## src/rtl/multdiv.sv

```systemverilog
// -----------------------------------------------------------------------------
// multdiv -- iterative signed 32-bit multiplier / divider
//
// Multiply uses radix-2 Booth recoding. Divide uses restoring division on
// magnitudes. Both take one iteration per clock. A single 32-bit adder
// instance carries every add and subtract.
//
// Timing: a start strobe sampled at edge t0 loads the operands and enters
// MULT or DIV. Iterations run on edges t0+1 .. t0+32. Edge t0+33 forms the
// final result and enters DONE. data_resultRDY is high for the cycle that
// follows edge t0+33.
//
// Handshake: ctrl_MULT / ctrl_DIV are level strobes sampled on every rising
// edge in any state. A sampled start aborts the operation in progress.
// ctrl_MULT wins when both strobes are high. data_resultRDY is a one-cycle
// valid pulse with no ready back-pressure. data_result and data_exception
// keep their value until a later operation completes.
//
// Ports:
//   clock          in   rising-edge clock
//   reset_n        in   asynchronous active-low reset
//   data_operandA  in   signed multiplicand / dividend
//   data_operandB  in   signed multiplier / divisor
//   ctrl_MULT      in   start-multiply strobe
//   ctrl_DIV       in   start-divide strobe
//   data_result    out  signed result (low product bits / quotient)
//   data_exception out  product overflow, divide by zero, or MIN / -1
//   data_resultRDY out  one-cycle result-valid pulse (state DONE)
//   busy           out  high in MULT and DIV
//   o_dbg_state    out  current FSM state, for debug and checkers
// -----------------------------------------------------------------------------

// Shared 32-bit ripple adder. Subtraction is done by the caller, which feeds
// the inverted operand with i_cin = 1.
module multdiv_adder32 (
  input  logic [31:0] i_a,
  input  logic [31:0] i_b,
  input  logic        i_cin,
  output logic [31:0] o_sum,
  output logic        o_cout
);
  assign {o_cout, o_sum} = {1'b0, i_a} + {1'b0, i_b} + {32'd0, i_cin};
endmodule

module multdiv #(
  parameter int WIDTH = 32  // only 32 is supported
) (
  input  logic             clock,
  input  logic             reset_n,
  input  logic [WIDTH-1:0] data_operandA,
  input  logic [WIDTH-1:0] data_operandB,
  input  logic             ctrl_MULT,
  input  logic             ctrl_DIV,
  output logic [WIDTH-1:0] data_result,
  output logic             data_exception,
  output logic             data_resultRDY,
  output logic             busy,
  output logic [1:0]       o_dbg_state
);

  typedef enum logic [1:0] {
    S_IDLE = 2'd0,
    S_MULT = 2'd1,
    S_DIV  = 2'd2,
    S_DONE = 2'd3
  } state_t;

  state_t             r_state;
  state_t             w_next_state;
  logic [5:0]         r_count;
  logic [WIDTH-1:0]   r_hi;      // MULT: product high half, DIV: remainder
  logic [WIDTH-1:0]   r_lo;      // MULT: product low half,  DIV: quotient
  logic               r_qm1;     // Booth q-1 bit
  logic [WIDTH-1:0]   r_opa;     // multiplicand
  logic [WIDTH-1:0]   r_opb;     // signed divisor
  logic               r_neg;     // quotient must be negated
  logic               r_div0;    // divisor was zero
  logic               r_ovf;     // MIN / -1 case
  logic [WIDTH-1:0]   r_result;
  logic               r_exc;

  logic               w_start;
  logic               w_iter;
  logic               w_finish;
  logic [WIDTH-1:0]   w_add_a;
  logic [WIDTH-1:0]   w_add_b;
  logic               w_add_cin;
  logic [WIDTH-1:0]   w_sum;
  logic               w_cout;
  logic [1:0]         w_booth;
  logic [WIDTH-1:0]   w_booth_hi;
  logic [WIDTH-1:0]   w_rem_sh;

  assign w_start  = ctrl_MULT | ctrl_DIV;
  // Counter values 0..31 mean iterations are still pending. Value 32 is the
  // result-forming cycle.
  assign w_iter   = ~r_count[5];
  assign w_finish = (r_state == S_MULT || r_state == S_DIV) && !w_iter;
  assign w_booth  = {r_lo[0], r_qm1};
  assign w_rem_sh = {r_hi[WIDTH-2:0], r_lo[WIDTH-1]};

  multdiv_adder32 u_adder (
    .i_a    (w_add_a),
    .i_b    (w_add_b),
    .i_cin  (w_add_cin),
    .o_sum  (w_sum),
    .o_cout (w_cout)
  );

  // Adder operand selection. On a start cycle the adder forms -A. That value
  // becomes the dividend magnitude when A is negative.
  always_comb begin
    w_add_a   = '0;
    w_add_b   = '0;
    w_add_cin = 1'b0;
    if (w_start) begin
      w_add_b   = ~data_operandA;
      w_add_cin = 1'b1;
    end else if (r_state == S_MULT && w_iter) begin
      w_add_a = r_hi;
      if (w_booth == 2'b10) begin
        w_add_b   = ~r_opa;
        w_add_cin = 1'b1;
      end else begin
        w_add_b = r_opa;
      end
    end else if (r_state == S_DIV && w_iter) begin
      // Trial subtract of |B|. For a negative B, rem - |B| equals rem + B.
      // In both forms the carry out is set exactly when rem >= |B|.
      w_add_a = w_rem_sh;
      if (r_opb[WIDTH-1]) begin
        w_add_b = r_opb;
      end else begin
        w_add_b   = ~r_opb;
        w_add_cin = 1'b1;
      end
    end else if (r_state == S_DIV) begin
      // Result-forming cycle: negate the quotient.
      w_add_b   = ~r_lo;
      w_add_cin = 1'b1;
    end
  end

  assign w_booth_hi = (w_booth[1] ^ w_booth[0]) ? w_sum : r_hi;

  // FSM state register
  always_ff @(posedge clock or negedge reset_n) begin
    if (!reset_n) r_state <= S_IDLE;
    else          r_state <= w_next_state;
  end

  // FSM next state
  always_comb begin
    w_next_state = r_state;
    if (ctrl_MULT) begin
      w_next_state = S_MULT;
    end else if (ctrl_DIV) begin
      w_next_state = S_DIV;
    end else begin
      case (r_state)
        S_IDLE: w_next_state = S_IDLE;
        S_MULT: if (!w_iter) w_next_state = S_DONE;
        S_DIV:  if (!w_iter) w_next_state = S_DONE;
        S_DONE: w_next_state = S_IDLE;
        default: w_next_state = S_IDLE;
      endcase
    end
  end

  // Datapath
  always_ff @(posedge clock or negedge reset_n) begin
    if (!reset_n) begin
      r_count  <= '0;
      r_hi     <= '0;
      r_lo     <= '0;
      r_qm1    <= 1'b0;
      r_opa    <= '0;
      r_opb    <= '0;
      r_neg    <= 1'b0;
      r_div0   <= 1'b0;
      r_ovf    <= 1'b0;
      r_result <= '0;
      r_exc    <= 1'b0;
    end else if (w_start) begin
      r_count <= '0;
      r_hi    <= '0;
      r_qm1   <= 1'b0;
      r_opa   <= data_operandA;
      r_opb   <= data_operandB;
      r_neg   <= data_operandA[WIDTH-1] ^ data_operandB[WIDTH-1];
      r_div0  <= (data_operandB == '0);
      r_ovf   <= (data_operandA == {1'b1, {(WIDTH-1){1'b0}}}) &&
                 (data_operandB == {WIDTH{1'b1}});
      if (ctrl_MULT)                   r_lo <= data_operandB;
      else if (data_operandA[WIDTH-1]) r_lo <= w_sum;
      else                             r_lo <= data_operandA;
    end else if (r_state == S_MULT && w_iter) begin
      // Arithmetic right shift of {hi, lo, q-1} after the Booth add.
      {r_hi, r_lo, r_qm1} <= {w_booth_hi[WIDTH-1], w_booth_hi, r_lo};
      r_count <= r_count + 6'd1;
    end else if (r_state == S_DIV && w_iter) begin
      r_hi    <= w_cout ? w_sum : w_rem_sh;
      r_lo    <= {r_lo[WIDTH-2:0], w_cout};
      r_count <= r_count + 6'd1;
    end else if (w_finish) begin
      if (r_state == S_MULT) begin
        r_result <= r_lo;
        r_exc    <= (r_hi != {WIDTH{r_lo[WIDTH-1]}});
      end else begin
        if (r_div0)     r_result <= '0;
        else if (r_neg) r_result <= w_sum;
        else            r_result <= r_lo;
        r_exc <= r_div0 | r_ovf;
      end
    end
  end

  assign data_result    = r_result;
  assign data_exception = r_exc;
  assign data_resultRDY = (r_state == S_DONE);
  assign busy           = (r_state == S_MULT) || (r_state == S_DIV);
  assign o_dbg_state    = r_state;

endmodule
```

## config.mk

```make
export PLATFORM = ihp-sg13g2
export DESIGN_NAME = multdiv
export DESIGN_NICKNAME = d
export VERILOG_FILES = /design/src/rtl/multdiv.sv
export SDC_FILE = /design/constraint.sdc
export NUM_CORES = 1
export LEC_CHECK = 0
export ABC_AREA = 1
export ABC_CLOCK_PERIOD_IN_PS = 7800
export BUFFER_PORTS_ARGS = -buffer_cell sg13g2_buf_2
export CAP_MARGIN = 20
export CORE_UTILIZATION = 33
export CTS_BUF_LIST = sg13g2_buf_4 sg13g2_buf_8
export CTS_CLUSTER_DIAMETER = 120
export CTS_CLUSTER_SIZE = 4
export DETAILED_ROUTE_END_ITERATION = 8
export PLACE_DENSITY = 0.52
export SLEW_MARGIN = 20
export SYNTH_ARGS = -nofsm -noshare
export SYNTH_HDL_FRONTEND = slang
export SYNTH_SLANG_ARGS = --single-unit
```

## constraint.sdc

```tcl
create_clock -name clock -period 7.8 [get_ports clock]
set_input_delay 0.39 -clock clock [delete_from_list [all_inputs] [get_ports clock]]
set_output_delay 0.39 -clock clock [all_outputs]
set_load 0.05 [all_outputs]
```

==> results of run 1 <==
==> Yosys cell counts <==
cell type / instances
nand2b_1: 23
and3_1: 1
a21oi_1: 140
nand4_1: 25
nor2_1: 97
o21ai_1: 252
nand3_1: 101
a21oi_2: 5
nor2b_1: 6
nor3_1: 9
a221oi_1: 23
and2_1: 1
a21o_1: 4
buf_2: 19
xor2_1: 7
or2_1: 1
nor2_2: 8
nand2_2: 58
nor4_1: 20
inv_2: 4
nor3_2: 1
buf_1: 106
buf_8: 12
xnor2_1: 82
inv_4: 1
nand2_1: 400
buf_4: 8
inv_1: 204
dfrbpq_1: 173
mux2_1: 4
inv_8: 1
a22oi_1: 88
buf_16: 3
==> kinds of logic (layout without fill, tap and decap cells) <==
group | Yosys count | after routing | synth area share, %
AO/OA/AOI/OAI | 512 | 512 | 21.1
buffers and inverters | 358 | 552 | 11.2
AND/OR/NAND/NOR | 751 | 751 | 26.0
XOR/XNOR | 89 | 89 | 5.48
multiplexers | 4 | 4 | 0.308
flip-flops | 173 | 173 | 35.9
==> layout make-up <==
type / count / share of cell area [%]
Clock buffer: 49 / 4.52
Clock inverter: 13 / 0.277
Inverter: 210 / 4.57
Multi-Input combinational cell: 1356 / 48.8
Sequential cell: 173 / 33.2
Timing Repair Buffer: 280 / 8.69
==> final timing paths <==
| kind | cells past startpoint | to | slack [ns] |
|---|---|---|---|
| min reg2reg | 2 | r_count[4] | 0.29 |
| max in group asynchronous | 6 | r_opa[4] | 6.00 |
| max reg2reg | 40 | r_hi[19] | 3.59 |
| max | 40 | r_hi[19] | 3.59 |
| min in group asynchronous | 1 | data_result[18] | 0.30 |
| min | 2 | o_dbg_state[1] | 0.22 |
==> power breakdown <==
group          total [W]  switching [W]  internal [W]
logic           0.000415       0.000286      0.000128
clock network   0.000765       0.000297      0.000466
registers        0.00129      0.0000381       0.00125
total            0.00247       0.000622       0.00185
==> flip-flops by register name, indices dropped and copies added, names as in the netlist <==
| name | flops |
|---|---|
| r_count | 6 |
| data_result | 32 |
| r_lo | 32 |
| r_neg | 1 |
| data_exception | 1 |
| r_ovf | 1 |
| r_qm1 | 1 |
| r_opb | 32 |
| r_hi | 32 |
| r_div0 | 1 |
| r_opa | 32 |
| o_dbg_state | 2 |
==> metrics by stage <==
stage | setup WS, ns | total power (W) | utilization, % | instance area (um^2) | instances
3_5_place_dp | 3.51 | 0.00171 | 34.4 | 24300 | 2019
3_3_place_gp | 3.58 | 0.00171 | 34.4 | 24300 | 2019
6_report | 3.59 | 0.00247 | 36.2 | 25600 | 2081
4_1_cts | 3.58 | 0.00247 | 36.2 | 25600 | 2081
2_1_floorplan | 4.76 | 0.00157 | - | 23600 | 1887
5_1_grt | 3.20 | 0.00257 | 36.2 | 25600 | 2081
==> routing by layer <==
layer,vias to the layer above,GRT usage [%]
Metal3,426,16.9
Metal1,6775,-
Metal2,6396,22.5
Metal4,8,0.215
Metal5,-,0
==> flow_summary.yaml, run 1 <==
outcome:
  outcome: "complete, but fails checks"
  violations: "fanout limit"
critical_path:
  start_kind: "register"
  max_stage_delay_ns: 0.31
  critPathSlowestCell: "buf_1"
  path_delay_family: "simple AND/OR/NAND/NOR gates"
  crit_start: "r_lo[0]"
  path_class: "register to register"
  cp_common_cell: "nand2_2"
  cp.arrival_ns: 4.40
  critPathBufInv: 4
  crit_required_ns: 7.99
  reg2reg_from: "r_lo[0]"
  critPathMaxFanout: 8
  cp-end-kind: "register"
place:
  dp_hpwl_um: 55000
  gp_congestion: 0.520
  portBuffers: 104
cts:
  max-clock-path-buffers: 3
  root_buffer: "buf_8"
  htree_levels: 5
  cts_buffers: 49
  cts_hold_buf: 0
  cts_sinks: 173
  clkTransAtPathRegs_ns: 0.03
  cts_setup_buffers: 0
  cts_tree: "done"
  clock_latency_ns: 0.32
  cts_resized: 0
logic_synthesis:
  syn_avg_cell_area_um2: 12.5
  synth_area_um2: 23600
  ys_ff_latch: 173
  ys_seq_area_share_pct: 35.9
  synth_top_area_share_pct: 35.9
  synthCells: 1887
  ys_types: 33
  synth_nets: 1955
  yosys.area.top_type: "dfrbpq_1"
  synth.top_cells.by_area: "dfrbpq_1 (36%), nand2_1 (12%), o21ai_1 (9.7%)"
  yosys_warnings: 1
floorplan:
  die_y_um: 302
  num_io_pins: 105
  fp.dieW_um: 302
  fp.coreArea_um2: 70600
  num_tap_cells: 0
  die_area_um2: 91400
  num_rows: 70
  initial_core_util_pct: 33.4
sta:
  holdWs_ns: 0.219
  hold_viol: 0
  setup_viol: 0
  drv_fanout: 1
  max-slew-margin-rel_pct: 74.5
  fin_crit_sh_pct: 54.0
  rsz0062_at_grt: "no"
  tightest_slew_ns: 0.640
  skew_ns: 0.0135
  timing.fmax_mhz: 238
  maxSlewViolCount: 0
  tns_ns: 0
  period_needed_ns: 4.21
cells_and_area:
  drive_gt1_share_pct: 11.1
  fillers: 4802
  final_cell_mix: "nand2_1 (400), o21ai_1 (252), inv_1 (217)"
  multi_input_area_um2: 12500
  n_antenna_cell: 0
  syn_to_final_growth_pct: 8.36
  layout_commonest_cell: "nand2_1"
  seq_area_um2: 8480
  nets: 2138
drt:
  wl_per_cell_um: 32.9
  dr_wl_metal4_um: 2830
  drt-metal2-wl_um: 33200
  postRouteAntennaNets: 0
  routed_wirelength_um: 68500
  num_vias: 13600
  metal3_length_um: 32300
  drc_errors: 0
  top_layer: "Metal5"
  viasPerCell: 6.54
  initialDrtViolationCount: 916
  first_pass_iters: 5
global_routing:
  grt_pass1_vias: 13800
  antenna_found_initial: 0
  overflow: 0
  grtUsageTotal_pct: 9.78
  grt_first_pass_wirelength_um: 102000
  grt_max_degree: 17
power:
  powerDensity_nw_per_um2: 96.8
  peakVddDrop_mv: 2.14
  p_leak_nw: 2890
flow_run:
  drv_cap: 0
worst_hold_path:
  hold_class: "input pin to register"
  hp-start: "ctrl_MULT"
No activity file was read; power rests on OpenSTA's default activity.
==> inputs of run 2 (changes only) <==
--- a/config.mk
+++ b/config.mk
@@ -6,7 +6,7 @@
 export NUM_CORES = 1
 export LEC_CHECK = 0
 export ABC_AREA = 1
-export ABC_CLOCK_PERIOD_IN_PS = 7800
+export ABC_CLOCK_PERIOD_IN_PS = 4300
 export BUFFER_PORTS_ARGS = -buffer_cell sg13g2_buf_2
 export CAP_MARGIN = 20
 export CORE_UTILIZATION = 33
==> constraint.sdc (replaced) <==
create_clock -name clock -period 4.3 [get_ports clock]
set_input_delay 0.215 -clock clock [delete_from_list [all_inputs] [get_ports clock]]
set_output_delay 0.215 -clock clock [all_outputs]
set_load 0.05 [all_outputs]
==> run 2 against run 1 <==
  * The run still ends with fanout limit unresolved
  * Utilization up 0.069 points
  * Clock skew is 0.0032 ns lower
  * First-iteration DRC count shrank 8.2%
  * Critical path type unchanged
==> flow_summary.yaml, run 2 (same netlist as run 1, synthesis figures left out) <==
global_routing:
  grt_first_pass_wirelength_um: 103000
  antenna_found_initial: 0
  overflow: 0
  grt_max_degree: 17
  grt_pass1_vias: 13800
  grtUsageTotal_pct: 9.90
place:
  gp_congestion: 0.501
  portBuffers: 104
  dpl.cell_count: 2025
  dp_hpwl_um: 55700
  placed_cell_area_um2: 24400
cts:
  cts_tree: "done"
  clock_latency_ns: 0.32
  htree_levels: 5
  cts_hold_buf: 0
  cts_setup_buffers: 0
  cts_resized: 0
  cts_sinks: 173
  clkTransAtPathRegs_ns: 0.03
  cts_buffers: 49
  max-clock-path-buffers: 3
  root_buffer: "buf_8"
drt:
  drc_errors: 0
  num_vias: 13700
  first_pass_iters: 5
  initialDrtViolationCount: 841
  routed_wirelength_um: 69000
  viasPerCell: 6.57
  wl_per_cell_um: 33.1
  postRouteAntennaNets: 0
cells_and_area:
  drive_gt1_share_pct: 11.2
  multi_input_area_um2: 12500
  fillers: 4823
  final_cell_mix: "nand2_1 (400), o21ai_1 (252), inv_1 (217)"
  seq_area_um2: 8480
  layout_commonest_cell: "nand2_1"
  syn_to_final_growth_pct: 8.56
  layoutNonFillerInstCount: 2087
  nets: 2144
  n_antenna_cell: 0
  final_area_um2: 25600
sta:
  setup_viol: 0
  drv_fanout: 1
  tns_ns: 0
  skew_ns: 0.0103
  fin_crit_sh_pct: 89.0
  period_needed_ns: 3.83
  maxSlewViolCount: 0
  tightest_slew_ns: 0.737
  hold_viol: 0
  max-slew-margin-rel_pct: 70.6
  rsz0062_at_grt: "no"
  timing.fmax_mhz: 261
critical_path:
  cp_common_cell: "nand2_2"
  cp.arrival_ns: 4.01
  path_class: "register to register"
  max_stage_delay_ns: 0.34
  start_kind: "register"
  cp-end-kind: "register"
  critPathMaxFanout: 8
  crit_required_ns: 4.48
  critPathSlowestCell: "nand2_1"
floorplan:
  die_area_um2: 91400
  initial_core_util_pct: 33.4
  fp.coreArea_um2: 70600
  num_tap_cells: 0
  fp.dieW_um: 302
  num_rows: 70
  num_io_pins: 105
  die_y_um: 302
outcome:
  outcome: "complete, but fails checks"
  violations: "fanout limit"
flow_run:
  drv_cap: 0
power:
  powerDensity_nw_per_um2: 175
  p_leak_nw: 2880
  peakVddDrop_mv: 5.94
worst_hold_path:
  hold_class: "input pin to register"
run 2: metal layers:
layer | GRT usage, % | vias up | wire, um
Metal1 | - | 6777 | -
Metal2 | 22.9 | 6491 | 33000
Metal3 | 17.0 | 430 | 32800
Metal4 | 0.182 | 16 | 3070
Metal5 | 0 | - | 96
run 2: layout make-up:
cell class              count  area share (%)
multi-input cells        1356            48.7
inverters                 210            4.56
flip-flops and latches    173            33.1
clock buffers              49            4.51
repair buffers            286            8.87
clock inverters            13           0.276
run 2: per-stage QoR:
step | hold WS [ns] | utilization (%) | worst slack [ns] | power, W
finish | 0.111 | 36.3 | 0.471 | 0.00448
CTS | 0.0734 | 36.3 | 0.454 | 0.00448
global route | 0.0632 | 36.3 | 0.0735 | 0.00466
global placement | 0.277 | 34.5 | 0.541 | 0.00310
floorplan | 0.262 | - | 1.26 | 0.00285
detailed placement | 0.280 | 34.5 | 0.473 | 0.00310
run 2: final timing paths:
| kind | start | endpoint | slack, ns | cells past startpoint |
|---|---|---|---|---|
| max reg2reg | r_lo[0] | r_hi[13] | 0.47 | 41 |
| max in group asynchronous | reset_n | r_lo[8] | 2.83 | 6 |
| min reg2reg | r_count[4] | r_count[4] | 0.29 | 2 |
| min in group asynchronous | reset_n | r_opa[26] | 0.15 | 1 |
| max | r_lo[0] | r_hi[13] | 0.47 | 41 |
| min | data_operandB[12] | r_opb[12] | 0.11 | 3 |
run 2: critical path, delay by kind of cell, from the launching register on:
kind,cells,cell delay (ns)
xor gates and xnor gates,1,0.14
DFF,1,0.24
AOI/OAI and AO/OA,3,0.15
and+or+nand+nor,35,2.60
buffers and inverters,2,0.54
run 2: report_power, final:
group	switching (W)	total [W]	internal [W]
combinational	0.000519	0.000753	0.000234
clock	0.000538	0.00139	0.000844
sequential	0.0000714	0.00235	0.00227
==> inputs of run 3 (changes only) <==
--- a/config.mk
+++ b/config.mk
@@ -9,12 +9,12 @@
 export ABC_CLOCK_PERIOD_IN_PS = 4300
 export BUFFER_PORTS_ARGS = -buffer_cell sg13g2_buf_2
 export CAP_MARGIN = 20
-export CORE_UTILIZATION = 33
+export CORE_UTILIZATION = 28
 export CTS_BUF_LIST = sg13g2_buf_4 sg13g2_buf_8
 export CTS_CLUSTER_DIAMETER = 120
 export CTS_CLUSTER_SIZE = 4
 export DETAILED_ROUTE_END_ITERATION = 8
-export PLACE_DENSITY = 0.52
+export PLACE_DENSITY = 0.46
 export SLEW_MARGIN = 20
 export SYNTH_ARGS = -nofsm -noshare
 export SYNTH_HDL_FRONTEND = slang
==> run 3 against run 2 <==
  * The run still ends with fanout limit unresolved
  * Highest routed layer unchanged
  * Largest power group unchanged
  * Critical path depth is 6 lower
  * Cell area increased by 0.12%
  * Largest cell class unchanged
  * Non-clock buffer count rose by 3
  * Critical endpoint is now r_hi[11]
  * Wire length rose by 2.5%
==> flow_summary.yaml, run 3 (same netlist as run 1, synthesis figures left out) <==
critical_path:
  cp_common_cell: "nand2_2"
  critPathSlowestCell: "a21oi_1"
  start_kind: "register"
  reg2reg_from: "o_dbg_state[1]"
  rr_endpoint: "r_hi[11]"
  crit_required_ns: 4.51
  cp-end-kind: "register"
  path_class: "register to register"
  rr_worst_depth: 35
  reg2reg_slack_ns: 0.47
  max_stage_delay_ns: 0.30
  cp.arrival_ns: 4.03
  critPathMaxFanout: 8
floorplan:
  num_tap_cells: 0
  initial_core_util_pct: 28.3
  die_area_um2: 106000
  num_io_pins: 105
  fp.dieW_um: 325
  num_rows: 76
  die_y_um: 325
  fp.coreArea_um2: 83300
cts:
  htree_levels: 5
  cts_buffers: 49
  clock_latency_ns: 0.35
  root_buffer: "buf_8"
  clkTransAtPathRegs_ns: 0.03
  cts_setup_buffers: 0
  cts_resized: 0
  max-clock-path-buffers: 3
  cts_tree: "done"
  cts_sinks: 173
sta:
  drv_fanout: 1
  skew_ns: 0.0119
  max-slew-margin-rel_pct: 75.3
  setup_viol: 0
  tns_ns: 0
  rsz0062_at_grt: "no"
  hold_viol: 0
  maxSlewViolCount: 0
  timing.fmax_mhz: 261
  fin_crit_sh_pct: 89.0
  period_needed_ns: 3.83
  tightest_slew_ns: 0.620
drt:
  num_vias: 13700
  wl_per_cell_um: 33.8
  viasPerCell: 6.53
  routed_wirelength_um: 70700
  initialDrtViolationCount: 862
  drc_errors: 0
  first_pass_iters: 5
  postRouteAntennaNets: 0
cells_and_area:
  drive_gt1_share_pct: 11.2
  n_antenna_cell: 0
  final_cell_mix: "nand2_1 (400), o21ai_1 (252), inv_1 (217)"
  nets: 2147
  layout_commonest_cell: "nand2_1"
  syn_to_final_growth_pct: 8.69
power:
  powerDensity_nw_per_um2: 175
  peakVddDrop_mv: 4.26
  power.total_w: 0.00449
  p_leak_nw: 3680
worst_hold_path:
  min_path_cells: 3
  hp-start: "data_operandB[12]"
  hold_class: "input pin to register"
  min_delay_worst_endpoint: "r_opb[12]"
global_routing:
  grt_first_pass_wirelength_um: 105000
  grt_pass1_vias: 14100
  grt_max_degree: 17
  antenna_found_initial: 0
  grtUsageTotal_pct: 8.75
  overflow: 0
flow_run:
  drv_cap: 0
place:
  gp_congestion: 0.511
  dp_hpwl_um: 57300
  portBuffers: 104
outcome:
  outcome: "complete, but fails checks"
  violations: "fanout limit"
-- run 3: area by class of cell --
class	instances	area [um^2]
fill	5786	57700
sequential	173	8480
multi-input combinational	1356	12500
clock inverter	13	70.8
timing repair buffer	289	2300
clock buffer	49	1160
inverter	210	1170
-- run 3: worst max-delay path by stage --
stage / endpoint / start / cells after the start
2_1_floorplan: r_hi[6] / o_dbg_state[0] / 46
3_3_place_gp: r_hi[5] / o_dbg_state[1] / 35
3_5_place_dp: r_hi[7] / o_dbg_state[0] / 37
4_1_cts: r_hi[7] / o_dbg_state[0] / 37
5_1_grt: r_hi[9] / o_dbg_state[0] / 37
6_report: r_hi[11] / o_dbg_state[1] / 35
-- run 3: report_power, final --
| part | switching (W) | internal, W |
|---|---|---|
| logic | 0.000520 | 0.000235 |
| clock network | 0.000538 | 0.000844 |
| registers | 0.0000704 | 0.00227 |
| total | 0.00113 | 0.00335 |
-- run 3: metrics by stage --
stage | cell area (um^2) | setup WS, ns | std cells | utilization [%] | hold slack, ns
after floorplan | 23600 | 1.26 | 1887 | - | 0.262
after global placement | 24400 | 0.502 | 2027 | 29.3 | 0.272
after detailed placement | 24400 | 0.458 | 2027 | 29.3 | 0.279
after CTS | 25600 | 0.433 | 2090 | 30.8 | 0.0434
after global routing | 25600 | 0.0681 | 2090 | 30.8 | 0.0438
final | 25600 | 0.475 | 2090 | 30.8 | 0.0974
-- run 3: repair_timing --
item                                    CTS  global route
endpoints found under the hold margin     1             0
endpoints found under the setup margin    0             0
hold buffers                              1             0
-- run 3: critical path: cells and delay by family (launching register included) --
kind	cells	cell delay, ns
flops	1	0.22
simple gates	25	1.77
compound gates	4	0.57
buf+inv	6	1.12
-- run 3: metal layers --
layer	global-route usage, %	routed length (um)	share of wire (%)	up-vias
Metal4	0.165	3010	4.2	6
Metal3	15.4	34500	49	396
Metal2	19.7	33200	47	6463
Metal1	-	-	-	6792
Metal5	0	72	0.10	-
